**config.mk**
```make
export PLATFORM = asap7
export DESIGN_NAME = maze_walker
export DESIGN_NICKNAME = d
export VERILOG_FILES = /design/src/rtl/maze_walker.sv
export SDC_FILE = /design/constraint.sdc
export NUM_CORES = 1
export LEC_CHECK = 0
export BUFFER_PORTS_ARGS = -buffer_cell BUFx2_ASAP7_75t_R
export CORE_ASPECT_RATIO = 1.2
export CORE_UTILIZATION = 45
export CORNER = BC
export DETAILED_ROUTE_END_ITERATION = 16
export GPL_ROUTABILITY_DRIVEN = 0
export SLEW_MARGIN = 20
export SYNTH_ARGS = -nofsm -noshare
export SYNTH_HDL_FRONTEND = slang
export SYNTH_SLANG_ARGS = --single-unit
```
**constraint.sdc**
```tcl
# times in ps, capacitances in fF
create_clock -name clk -period 760 [get_ports clk]
set_input_delay 76 -clock clk [delete_from_list [all_inputs] [get_ports clk]]
set_output_delay 76 -clock clk [all_outputs]
set_load 5 [all_outputs]
```
**src/rtl/maze_walker.sv**
```systemverilog
// Wall-following maze walker: steps from a start cell to the first border cell, marking its path.
// Latency: 3/5/7 cycles per move (side/front/other-or-back open), plus 1 cycle to mark the exit cell.
// Handshake: start is accepted only when not busy; done and timeout are held until the next start.
module maze_walker #(
  parameter int ADDR_W    = 6,
  parameter int STEP_W    = 16,
  parameter int MAX_STEPS = 4096
) (
  input  logic              clk,
  input  logic              rst_n,
  input  logic              start,
  input  logic [ADDR_W-1:0] starting_row,
  input  logic [ADDR_W-1:0] starting_col,
  input  logic              follow_left,
  input  logic              maze_in,
  output logic [ADDR_W-1:0] row,
  output logic [ADDR_W-1:0] col,
  output logic              maze_oe,
  output logic              maze_we,
  output logic              busy,
  output logic              done,
  output logic              timeout,
  output logic [STEP_W-1:0] steps
);

  typedef enum logic [3:0] {
    S_IDLE, S_PROBE_SIDE, S_EVAL_SIDE, S_PROBE_FWD, S_EVAL_FWD,
    S_PROBE_OTHER, S_EVAL_OTHER, S_MOVE, S_MARK_EXIT, S_DONE
  } state_t;

  localparam logic [1:0]        DIR_UP    = 2'd0;
  localparam logic [1:0]        DIR_RIGHT = 2'd1;
  localparam logic [1:0]        DIR_DOWN  = 2'd2;
  localparam logic [1:0]        DIR_LEFT  = 2'd3;
  localparam logic [ADDR_W-1:0] IDX_MAX   = '1;
  localparam logic [STEP_W-1:0] STEP_LIM  = STEP_W'(MAX_STEPS);

  state_t            state;
  logic [ADDR_W-1:0] pos_row, pos_col;
  logic [1:0]        dir;
  logic              hand;

  // Neighbour row/col of a cell in a given direction; wraps modulo the maze size.
  function automatic logic [ADDR_W-1:0] nbr_row(input logic [ADDR_W-1:0] r, input logic [1:0] d);
    if (d == DIR_UP)        return r - ADDR_W'(1);
    else if (d == DIR_DOWN) return r + ADDR_W'(1);
    else                    return r;
  endfunction

  function automatic logic [ADDR_W-1:0] nbr_col(input logic [ADDR_W-1:0] c, input logic [1:0] d);
    if (d == DIR_RIGHT)     return c + ADDR_W'(1);
    else if (d == DIR_LEFT) return c - ADDR_W'(1);
    else                    return c;
  endfunction

  function automatic logic on_border(input logic [ADDR_W-1:0] r, input logic [ADDR_W-1:0] c);
    return (r == '0) || (r == IDX_MAX) || (c == '0) || (c == IDX_MAX);
  endfunction

  // Hand-relative directions for the current heading; "other" is the side opposite the hand.
  logic [1:0]        side_dir, other_dir, start_side;
  logic [ADDR_W-1:0] fwd_row, fwd_col;
  logic [STEP_W-1:0] steps_inc;

  assign side_dir   = hand ? (dir - 2'd1) : (dir + 2'd1);
  assign other_dir  = side_dir + 2'd2;
  assign start_side = follow_left ? DIR_LEFT : DIR_RIGHT;
  assign fwd_row    = nbr_row(pos_row, dir);
  assign fwd_col    = nbr_col(pos_col, dir);
  assign steps_inc  = steps + STEP_W'(1);

  // Walker FSM; every output is set on the transition into the state that presents it.
  always_ff @(posedge clk or negedge rst_n) begin
    if (!rst_n) begin
      state   <= S_IDLE;
      pos_row <= '0;
      pos_col <= '0;
      dir     <= DIR_UP;
      hand    <= 1'b0;
      row     <= '0;
      col     <= '0;
      maze_oe <= 1'b0;
      maze_we <= 1'b0;
      busy    <= 1'b0;
      done    <= 1'b0;
      timeout <= 1'b0;
      steps   <= '0;
    end else begin
      maze_oe <= 1'b0;
      maze_we <= 1'b0;
      case (state)
        S_IDLE, S_DONE: begin
          if (start) begin
            pos_row <= starting_row;
            pos_col <= starting_col;
            hand    <= follow_left;
            dir     <= DIR_UP;
            steps   <= '0;
            done    <= 1'b0;
            timeout <= 1'b0;
            busy    <= 1'b1;
            if (on_border(starting_row, starting_col)) begin
              state   <= S_MARK_EXIT;
              maze_we <= 1'b1;
              row     <= starting_row;
              col     <= starting_col;
            end else begin
              state   <= S_PROBE_SIDE;
              maze_oe <= 1'b1;
              row     <= nbr_row(starting_row, start_side);
              col     <= nbr_col(starting_col, start_side);
            end
          end
        end
        S_PROBE_SIDE:  state <= S_EVAL_SIDE;
        S_PROBE_FWD:   state <= S_EVAL_FWD;
        S_PROBE_OTHER: state <= S_EVAL_OTHER;
        S_EVAL_SIDE: begin
          if (!maze_in) begin
            dir     <= side_dir;
            state   <= S_MOVE;
            maze_we <= 1'b1;
            row     <= pos_row;
            col     <= pos_col;
          end else begin
            state   <= S_PROBE_FWD;
            maze_oe <= 1'b1;
            row     <= fwd_row;
            col     <= fwd_col;
          end
        end
        S_EVAL_FWD: begin
          if (!maze_in) begin
            state   <= S_MOVE;
            maze_we <= 1'b1;
            row     <= pos_row;
            col     <= pos_col;
          end else begin
            state   <= S_PROBE_OTHER;
            maze_oe <= 1'b1;
            row     <= nbr_row(pos_row, other_dir);
            col     <= nbr_col(pos_col, other_dir);
          end
        end
        S_EVAL_OTHER: begin
          // All three probed sides walled: turn back without probing behind.
          dir     <= maze_in ? (dir + 2'd2) : other_dir;
          state   <= S_MOVE;
          maze_we <= 1'b1;
          row     <= pos_row;
          col     <= pos_col;
        end
        S_MOVE: begin
          pos_row <= fwd_row;
          pos_col <= fwd_col;
          steps   <= steps_inc;
          // Reaching the border wins over hitting the step limit on the same move.
          if (on_border(fwd_row, fwd_col)) begin
            state   <= S_MARK_EXIT;
            maze_we <= 1'b1;
            row     <= fwd_row;
            col     <= fwd_col;
          end else if (steps_inc == STEP_LIM) begin
            state   <= S_DONE;
            timeout <= 1'b1;
            busy    <= 1'b0;
            done    <= 1'b1;
          end else begin
            state   <= S_PROBE_SIDE;
            maze_oe <= 1'b1;
            row     <= nbr_row(fwd_row, side_dir);
            col     <= nbr_col(fwd_col, side_dir);
          end
        end
        S_MARK_EXIT: begin
          state <= S_DONE;
          busy  <= 1'b0;
          done  <= 1'b1;
        end
        default: state <= S_IDLE;
      endcase
    end
  end

endmodule
```
==> impl_results.md, run 1 <==
* Simple-gate share of the synthesized area at 0.2905
* Port buffer count at 49
* Leak Pwr at approximately 0.045 µW
* Crit path max-delay family: compound AO/OA/AOI/OAI gates
* CP Capture Type: flip-flop
* Post-layout util at 0.4961
* Final hold violations at 0
* Synth warn at 1
* Worst EP arrival at between 400 and 500 ps
* Worst Setup SP: dir[1]
* Root Driver: BUFx4
* Fin. max-slew vios at 0
* Cell area power density at between 10,000 and 15,000 nW/µm²
* Layout Skew at 4.299 ps
* Max incr delay on CP at just over 90 ps
* Max frequency at roughly 2.5 GHz
* CTS tree: done
* Htree depth at 2
* Via/cell ratio at roughly 7.9
* P&R area growth vs syn at 8.195%
* Outcome: finished, final reports clean
* Wire per inst at 2.448 µm
* Die W at 13.85 µm
* Period utilization at 0.5350
* CTS Buf Count at 5
* Final HPWL DP at around 1400 µm
* Setup_tns at 0 ps
* Post-route ant nets at 0
* Syn_area_per_cell at around 0.12 µm²
* Adder-cell area share of the yosys netlist at 0.004425
* Vias at between 6,000 and 7,000
* Min-delay worst type: flip-flop to flip-flop
* Worst Max-Slew Pin Slew at around 190 ps
* Top-level I/O count at 50
* Syn Inst Count at 614
* Post-CTS Setup Inserts at 0
* CP Class: flip-flop to flip-flop
* Most frequent cells in the layout: INVx1, AO21x1, DFFASRHQNx1, TIEHIx1, NAND2x1
* Starting Density at 0.4585
* WL final at between 1500 and 2000 µm
* First DRT Iteration DRCs at 149
* Vias in the first global route at ~5,600
* Worst-path cell chain: INVx2, AO31x2, AOI21x1, OR5x1, AO22x2, AO32x1, OR4x1, OA21x2
* Commonest non-fill, non-tap cell in the layout: INVx1
* Largest family of logic cells by synthesized area: simple AND/OR/NAND/NOR gates
* Clk buf depth at 2
* Drt drc at 0
* Cell Rows at between 50 and 60
* Final Setup Violations at 0
* Critical R2R Launch: dir[1]
* Area contributors post-synth: DFFASRHQNx1, AO21x1, XNOR2x2
* Hold Buf Count CTS at 0
* Predominant post-synthesis flop cell: DFFASRHQNx1
* Die span in y at between 15 and 20 µm
* Detailed Routing Iterations Pass 1 at 4
* Synth cell types at just under 50
* Compound-cell area share of the yosys netlist at 0.2841
* FFs w/ async S/R, synth at 1.000
* Core footprint at 165.3 µm²
* Highest net fanout along the worst path at 25
* RSZ-0062 raised after global routing: no
* Pin count of the biggest net entering global routing at 55
* Worst-Skew Late Latency at 47 ps
* Nets@finish at ~700
* CTS resizes at 0
* Total grt overflow at 0
* XOR/XNOR Fraction of Synth Area at 0.06983
* Post-synth top area cell: DFFASRHQNx1
* Peak VDD IR at about 2400 µV
* Max Cap Viol at 0
* First-pass GRT wire length at 2911 µm
* Fill cells at 887
* Req. time, crit path at about 800 ps
* # diodes at 0
* CP bufs+invs at 1
* Clock-pin slew on the worst setup and hold paths at between 20 and 25 ps
* Share of cells above drive strength 1 at 0.3059
* Sequential share of the synthesized area at 0.2601
* CTS Sinks at 52
* Die Area at ~220 µm²
* Yosys reg bits at between 50 and 60
* Overall Global Routing Usage at 0.1024
* Top cell type's share of synthesized area at 0.2601
* Slowest cell on the critical path: DFFASRHQNx1
* Startpoint Class: flip-flop
* Hold Crit Start: busy
* Post-synthesis cell area at around 76 µm²
* Slew HR at 0.4168
* Minimum clock period at between 400 and 500 ps
where the power goes:
group	total [µW]	internal, µW	switching (µW)	leakage (µW)
Sequential	220	147	73.2	0.00575
Combinational	828	389	439	0.0382
Clock	68.7	31.9	36.9	0.000843
Total	1120	568	549	0.0448
metrics by stage:
stage	hold WS, ps	total power [µW]	worst slack, ps	instances	cell area, µm²
after global routing	40.02	1149	343.2	784	82.00
after floorplan	37.12	973.2	480.2	665	78.02
final	38.51	1117	353.4	784	82.00
after detailed placement	38.56	1041	362.2	776	80.98
after CTS	38.82	1110	358.1	784	82.00
after global placement	38.28	1037	368.9	776	80.98
path summary, 6_finish.rpt:
kind                            end  slack (ps)  depth (start not counted)
max reg2reg                  col[4]         353                          8
max in group asynchronous      hand         664                          1
min reg2reg                    busy          39                          1
max                          col[4]         353                          8
min                            busy          39                          1
min in group asynchronous  steps[9]          59                          1
registers in the layout, summed over array words and instances (netlist names):
register,flops
maze_oe,1
pos_row,6
busy,1
col,6
steps,16
state,4
row,6
hand,1
done,1
timeout,1
maze_we,1
pos_col,6
dir,2
final cells by class:
cell class | count | area [µm²] | share of cell area
sequential | 52 | 19.71 | 0.2404
multi-input combinational | 447 | 49.18 | 0.5998
clock inverter | 1 | 0.1021 | 0.001245
clock buffer | 7 | 0.9185 | 0.01120
tap | 104 | 3.033 | 0.03698
inverter | 71 | 3.120 | 0.03805
timing repair buffer | 50 | 3.660 | 0.04463
tie | 52 | 2.274 | 0.02774
metal layers:
metal	share of wire	vias up	wire length, µm	global-route usage
M1	-	2259	-	-
M2	0.34	3486	656	0.2076
M3	0.55	394	1055	0.2355
M4	0.082	47	157	0.02445
M5	0.025	0	48	0.02478
M6	0	0	0	0
M7	0	-	0	0
Yosys cell counts, types with 16 or more instances:
master,instances
NAND2x1,51
OA21x2,35
XNOR2x2,29
AO21x1,55
AO221x1,16
BUFx2,34
OR2x2,18
NOR2x1,22
INVx1,70
DFFASRHQNx1,52
OR3x1,33
AND3x1,28
AND2x2,28
kinds of logic (layout without fill, tap and decap cells):
logic type | count (synthesis) | in the layout
compound gates | 186 | 186
xor+xnor | 33 | 33
fa+ha+maj | 2 | 2
buf+inv | 114 | 129
flops | 52 | 52
other cells | 1 | 52
simple gates | 226 | 226
Note: power is estimated with default switching activity, not from simulation.
==> inputs of run 2 (changes only) <==
PLACE_DENSITY = 0.67   (was unset)
clock period = 340 ps   (was 760 ps; I/O delays follow)
==> run 2 against run 1 <==
  * Register-to-register slack worse by 340 ps
  * Clock-buffer cell count stayed put
  * Clock skew is 0.23 ps higher
==> impl_results.md, run 2 (synthesis gave the netlist of run 1 again) <==
* Slew HR at 0.3880 (-0.02881)
* Core footprint at 165.3 µm² (unchanged)
* Top-level I/O count at 50 (unchanged)
* Clk pwr share at 0.057 (-0.004)
* Fill cells at 870 (-1.9%)
* Max frequency at 3.103 GHz (+26%)
* WL final at 1889 µm (-1.6%)
* Layout Skew at 4.529 ps (+0.2309 ps)
* Die span in y at 16.22 µm (unchanged)
* Root Driver: BUFx4
* Reg2reg end: row[4]
* Minimum clock period at 322.2 ps (-84.37 ps)
* Leak Pwr at 0.04651 µW (+3.8%)
* R2R Setup Slk at 18 ps (-336 ps)
* Worst Setup SP: pos_row[1]
* Hold Buf Count CTS at 0 (unchanged)
* DP Area at 82.84 µm² (+2.3%)
* Share of cells above drive strength 1 at 0.3257 (+0.01983)
* Internal at 1299 µW (+130%)
* Clock-pin slew on the worst setup and hold paths at 23 ps (about the same)
* Most flops, register: steps
* Cell Rows at 52 (unchanged)
* Post-CTS Setup Inserts at 0 (unchanged)
* Finished Cell Area at 83.98 µm² (+2.4%)
* Worst EP arrival at 356 ps (-94 ps)
* Sequential Power Share at 0.177 (-0.020)
* Final Setup Violations at 0 (unchanged)
* Setup_tns at 0 ps (unchanged)
* Max reg flops at 16 (unchanged)
* Overall Global Routing Usage at 0.1011 (-0.001324)
* Final HPWL DP at 1443 µm (+4.3%)
* Nets@finish at 717 (+2.9%)
* Critical Path Stages at 9 (+1)
* Detailed Routing Iterations Pass 1 at 5 (+1)
* CTS Sinks at 52 (unchanged)
* Critical path endpoint: row[4]
* Pin count of the biggest net entering global routing at 53 (-3.6%)
* Switching share of power at 0.4866 (-0.004546)
* Crit path max-delay family: compound AO/OA/AOI/OAI gates
* Vias at 6,283 (+1.6%)
* Final hold violations at 0 (unchanged)
* Wire per inst at 2.350 µm (-4.0%)
* M2 Wirelength at 640 µm (-2.4%)
* CP bufs+invs at 1 (unchanged)
* Outcome: finished, final reports clean
* Drt drc at 0 (unchanged)
* Worst-path cell chain: NOR3x1, AO31x2, AND3x1, OR5x1, AO22x2, AO32x1, BUFx6f, AOI21x1, AO22x2
* RSZ-0062 raised after global routing: no
* Setup WS post-layout at 17.77 ps (-335.6 ps)
* Die W at 13.85 µm (unchanged)
* CP Capture Type: flip-flop
* Post-route ant nets at 0 (unchanged)
* Most frequent cells in the layout: INVx1, AO21x1, DFFASRHQNx1, TIEHIx1, NAND2x1
* Logic pwr share at 0.766 (+0.025)
* Starting Density at 0.4585 (unchanged)
* CTS tree: done
* Req. time, crit path at 374 ps (-429 ps)
* CTS resizes at 0 (unchanged)
* R2R depth at 9 (+1)
* DP Worst Slack at 28.56 ps (-333.6 ps)
* Port buffer count at 49 (unchanged)
* Via/cell ratio at 7.815 (-0.96%)
* Fin. max-slew vios at 0 (unchanged)
* CP Class: flip-flop to flip-flop
* Hold WS at 6.966 ps (-31.54 ps)
* First DRT Iteration DRCs at 150 (+0.67%)
* First-pass GRT wire length at 2914 µm (+0.10%)
* CTS Buf Count at 5 (unchanged)
* Max incr delay on CP at 69 ps (-22 ps)
* Worst-Skew Late Latency at 47 ps (about the same)
* Max Cap Viol at 0 (unchanged)
* Total grt overflow at 0 (unchanged)
* Most used cell along the critical path: AO22x2
* Highest net fanout along the worst path at 25 (unchanged)
* Total chip power at 2531 µW (+130%)
* Vias in the first global route at 5,669 (+2.1%)
* Die Area at 224.5 µm² (unchanged)
* Commonest non-fill, non-tap cell in the layout: INVx1
* Period utilization at 0.9477 (+0.4127)
* Min-delay worst type: input port to flip-flop
* Critical R2R Launch: pos_row[1]
* Htree depth at 2 (unchanged)
* Cell area power density at 30,140 nW/µm² (+120%)
* Clk buf depth at 2 (unchanged)
* Startpoint Class: flip-flop
* Worst Max-Slew Pin Slew at 195.9 ps (+9.221 ps)
* Peak VDD IR at 6096 µV (+150%)
* P&R area growth vs syn at 10.81%
* M3 wire length at 1036 µm (-1.8%)
* M4 wire len at 170 µm (+8.3%)
* Multi-input gate area at 49.18 µm² (unchanged)
* Slowest cell on the critical path: DFFASRHQNx1
* # diodes at 0 (unchanged)
* FF+latch area at 19.71 µm² (unchanged)
* Switching pwr at 1232 µW (+120%)
==> run 2: cell types whose count changed in the layout (fill, tap and decap cells not counted) <==
cell	previous run	this run
INVx5	1	0
CKINVDCx5p33	0	1
BUFx6f	0	2
BUFx3	1	19
BUFx8	1	0
BUFx2	49	50
==> run 2: routing by layer <==
metal	up-vias	track usage	part of all wire
M7	-	0	0
M3	420	0.2314	0.55
M2	3516	0.2083	0.34
M5	0	0.02075	0.022
M4	48	0.02498	0.090
M6	0	0	0
M1	2299	-	-
==> run 2: power by group through the flow <==
| stage | Clock, µW | Combinational (µW) | Sequential, µW |
|---|---|---|---|
| floorplan | 0 | 1780 | 393 |
| global placement | 0 | 1910 | 450 |
| detailed placement | 0 | 1920 | 452 |
| CTS | 145 | 1930 | 446 |
| global route | 152 | 2000 | 455 |
| finish | 144 | 1940 | 448 |
==> run 2: worst min path at each step <==
stage               startpoint    endpoint  slack, ps  cells after the start
6_report           follow_left        hand          7                      2
5_1_grt        starting_row[5]  pos_row[5]          6                      2
4_1_cts        starting_row[4]  pos_row[4]          6                      2
3_5_place_dp              busy        busy         40                      1
3_3_place_gp              busy        busy         38                      1
2_1_floorplan            rst_n        busy         17                      0
==> run 2: layout make-up <==
type	instances	area share
tie	52	0.02708
clock buffer	7	0.009722
inverter	71	0.03715
multi-input combinational	447	0.5856
sequential	52	0.2347
clock inverter	1	0.003819
tap	104	0.03611
timing repair buffer	70	0.06580
==> run 2: through the flow <==
stage	cells	util
floorplan	665	-
global placement	796	0.5012
detailed placement	796	0.5012
CTS	804	0.5081
global route	804	0.5081
finish	804	0.5081
==> run 2: worst reg2reg max path, stage delays in order (launching register included) <==
cell         delay, ps
DFFASRHQNx1         69
NOR3x1              32
AO31x2              26
AND3x1              17
OR5x1               37
AO22x2              37
AO32x1              30
BUFx6f              20
AOI21x1             25
AO22x2              19
==> inputs of run 3 (changes only) <==
CORE_ASPECT_RATIO = 1.5   (was 1.2)
==> run 3 against run 2 <==
  * Routed wire length up 4.6%
  * First-iteration DRC count down 25%
  * Critical path depth unchanged
  * Clock power about the same
==> impl_results.md, run 3 (synthesis gave the netlist of run 1 again) <==
* Worst EP arrival at 357 ps (about the same)
* Max frequency at 3.100 GHz (-0.11%)
* Vias in the first global route at 5,689 (+0.35%)
* Min-delay worst type: input port to flip-flop
* Minimum clock period at 322.6 ps (+0.3384 ps)
* Via/cell ratio at 7.621 (-2.5%)
* Worst-Skew Late Latency at 47 ps (about the same)
* Outcome: finished, final reports clean
* Slowest cell on the critical path: DFFASRHQNx1
* Final HPWL DP at 1523 µm (+5.5%)
* Final hold violations at 0 (unchanged)
* Setup_tns at 0 ps (unchanged)
* Top-level I/O count at 50 (unchanged)
* Nets@finish at 719 (+0.28%)
* Htree depth at 2 (unchanged)
* CP bufs+invs at 1 (unchanged)
* Overall Global Routing Usage at 0.1035 (+0.002426)
* Worst Max-Slew Pin Slew at 182.3 ps (-13.50 ps)
* Max incr delay on CP at 72 ps (+3 ps)
* First DRT Iteration DRCs at 113 (-25%)
* Fin. max-slew vios at 0 (unchanged)
* Startpoint Class: flip-flop
* CTS Buf Count at 5 (unchanged)
* Post-route ant nets at 0 (unchanged)
* Clock-pin slew on the worst setup and hold paths at 25 ps (+2 ps)
* Worst-path cell chain: AND4x2, AOI211x1, NOR2x1, AND4x1, AO22x2, AO32x1, BUFx6f, AND2x2, AO211x2
* Max Cap Viol at 0 (unchanged)
* Sequential Power Share at 0.175 (-0.002)
* # diodes at 0 (unchanged)
* M4 wire len at 177 µm (+4.1%)
* Most frequent cells in the layout: INVx1, AO21x1, DFFASRHQNx1, TIEHIx1, NAND2x1
* Die Area at 225.4 µm² (+0.39%)
* Drt drc at 0 (unchanged)
* FF+latch area at 19.71 µm² (unchanged)
* Peak VDD IR at 8643 µV (+42%)
* Share of cells above drive strength 1 at 0.3276 (+0.001921)
* Hold Crit Start: starting_row[5]
* Internal at 1312 µW (+0.94%)
* CP Capture Type: flip-flop
* Logic pwr share at 0.768 (+0.002)
* Period utilization at 0.9487 (+0.0009953)
* Core footprint at 164.9 µm² (-0.23%)
* Hold Crit Endpoint: pos_row[5]
* Crit path max-delay family: simple AND/OR/NAND/NOR gates
* Hold Buf Count CTS at 0 (unchanged)
* Setup WS post-layout at 17.44 ps (-0.3384 ps)
* Clk pwr share at 0.057 (about the same)
* M3 wire length at 1124 µm (+8.5%)
* Hold Crit Depth at 2 (unchanged)
* Switching pwr at 1259 µW (+2.2%)
* Switching share of power at 0.4897 (+0.003099)
* WL final at 1976 µm (+4.6%)
* P&R area growth vs syn at 11.70%
* CTS Sinks at 52 (unchanged)
* Vias at 6,234 (-0.78%)
* Detailed Routing Iterations Pass 1 at 4 (-1)
* Cell area power density at 30,360 nW/µm² (+0.75%)
* R2R depth at 9 (unchanged)
* Post-CTS Setup Inserts at 0 (unchanged)
* Slew HR at 0.4302 (+0.04219)
* RSZ-0062 raised after global routing: no
* Multi-input gate area at 49.18 µm² (unchanged)
* Clk buf depth at 2 (unchanged)
* Fill cells at 911 (+4.7%)
* Starting Density at 0.4596 (+0.001054)
* Pin count of the biggest net entering global routing at 53 (unchanged)
* CP Class: flip-flop to flip-flop
* Leak Pwr at 0.04692 µW (+0.89%)
* CTS tree: done
* Layout Skew at 4.428 ps (-0.1018 ps)
* CTS resizes at 0 (unchanged)
* Total grt overflow at 0 (unchanged)
* Cell Rows at 58 (+12%)
* Max reg flops at 16 (unchanged)
* Port buffer count at 49 (unchanged)
* Reg2reg end: col[3]
* Final Setup Violations at 0 (unchanged)
* M2 Wirelength at 585 µm (-8.6%)
* Die span in y at 17.89 µm (+10%)
* Critical R2R Launch: pos_row[1]
* Root Driver: BUFx4
* Req. time, crit path at 374 ps (about the same)
* Highest net fanout along the worst path at 25 (unchanged)
* Commonest non-fill, non-tap cell in the layout: INVx1
* First-pass GRT wire length at 2998 µm (+2.9%)
* Wire per inst at 2.416 µm (+2.8%)
* R2R Setup Slk at 17 ps (about the same)
* Most flops, register: steps
* Die W at 12.60 µm (-9.0%)
* DP Worst Slack at 26.59 ps (-1.968 ps)
-- run 3: changes by cell type in the layout (fill, tap and decap cells not counted), sizes merged --
cell | previous run | this run
BUF | 77 | 78
INV | 71 | 72
-- run 3: power groups by stage --
stage,sequential [µW],combinational (µW),clock (µW)
6_report,449,1970,147
5_1_grt,456,2030,154
4_1_cts,448,1960,149
3_5_place_dp,455,1950,0
3_3_place_gp,452,1940,0
2_1_floorplan,393,1780,0
-- run 3: layout make-up --
cell class | count | area share
clock buffer | 6 | 0.008784
clock inverter | 2 | 0.004995
inverter | 71 | 0.03686
multi-input combinational | 447 | 0.5810
sequential | 52 | 0.2329
tap | 116 | 0.03996
tie | 52 | 0.02687
timing repair buffer | 72 | 0.06872
-- run 3: per-stage QoR --
stage | total power, µW | instance area, µm² | hold WS [ps] | utilization | cells
after detailed placement | 2409 | 83.49 | 39.03 | 0.5063 | 810
after global placement | 2392 | 83.49 | 38.21 | 0.5063 | 810
after CTS | 2557 | 84.65 | 5.218 | 0.5134 | 818
after floorplan | 2175 | 78.02 | 17.10 | - | 665
final | 2570 | 84.65 | 5.449 | 0.5134 | 818
after global routing | 2640 | 84.65 | 5.162 | 0.5134 | 818
-- run 3: layer usage --
| layer | vias to the layer above | track usage | share of wire |
|---|---|---|---|
| M7 | - | 0 | 0 |
| M6 | 0 | 0 | 0 |
| M5 | 0 | 0.03394 | 0.045 |
| M4 | 66 | 0.01984 | 0.090 |
| M3 | 436 | 0.2504 | 0.57 |
| M2 | 3429 | 0.1916 | 0.30 |
| M1 | 2303 | - | - |
-- run 3: how the worst max path moves through the flow --
stage          endpoint  cells past startpoint  startpoint
2_1_floorplan    col[3]                     11  pos_row[2]
3_3_place_gp     col[3]                      9  pos_row[1]
3_5_place_dp     col[4]                      9  pos_row[1]
4_1_cts          col[3]                      9  pos_row[1]
5_1_grt          col[3]                      9  pos_row[1]
6_report         col[3]                      9  pos_row[1]
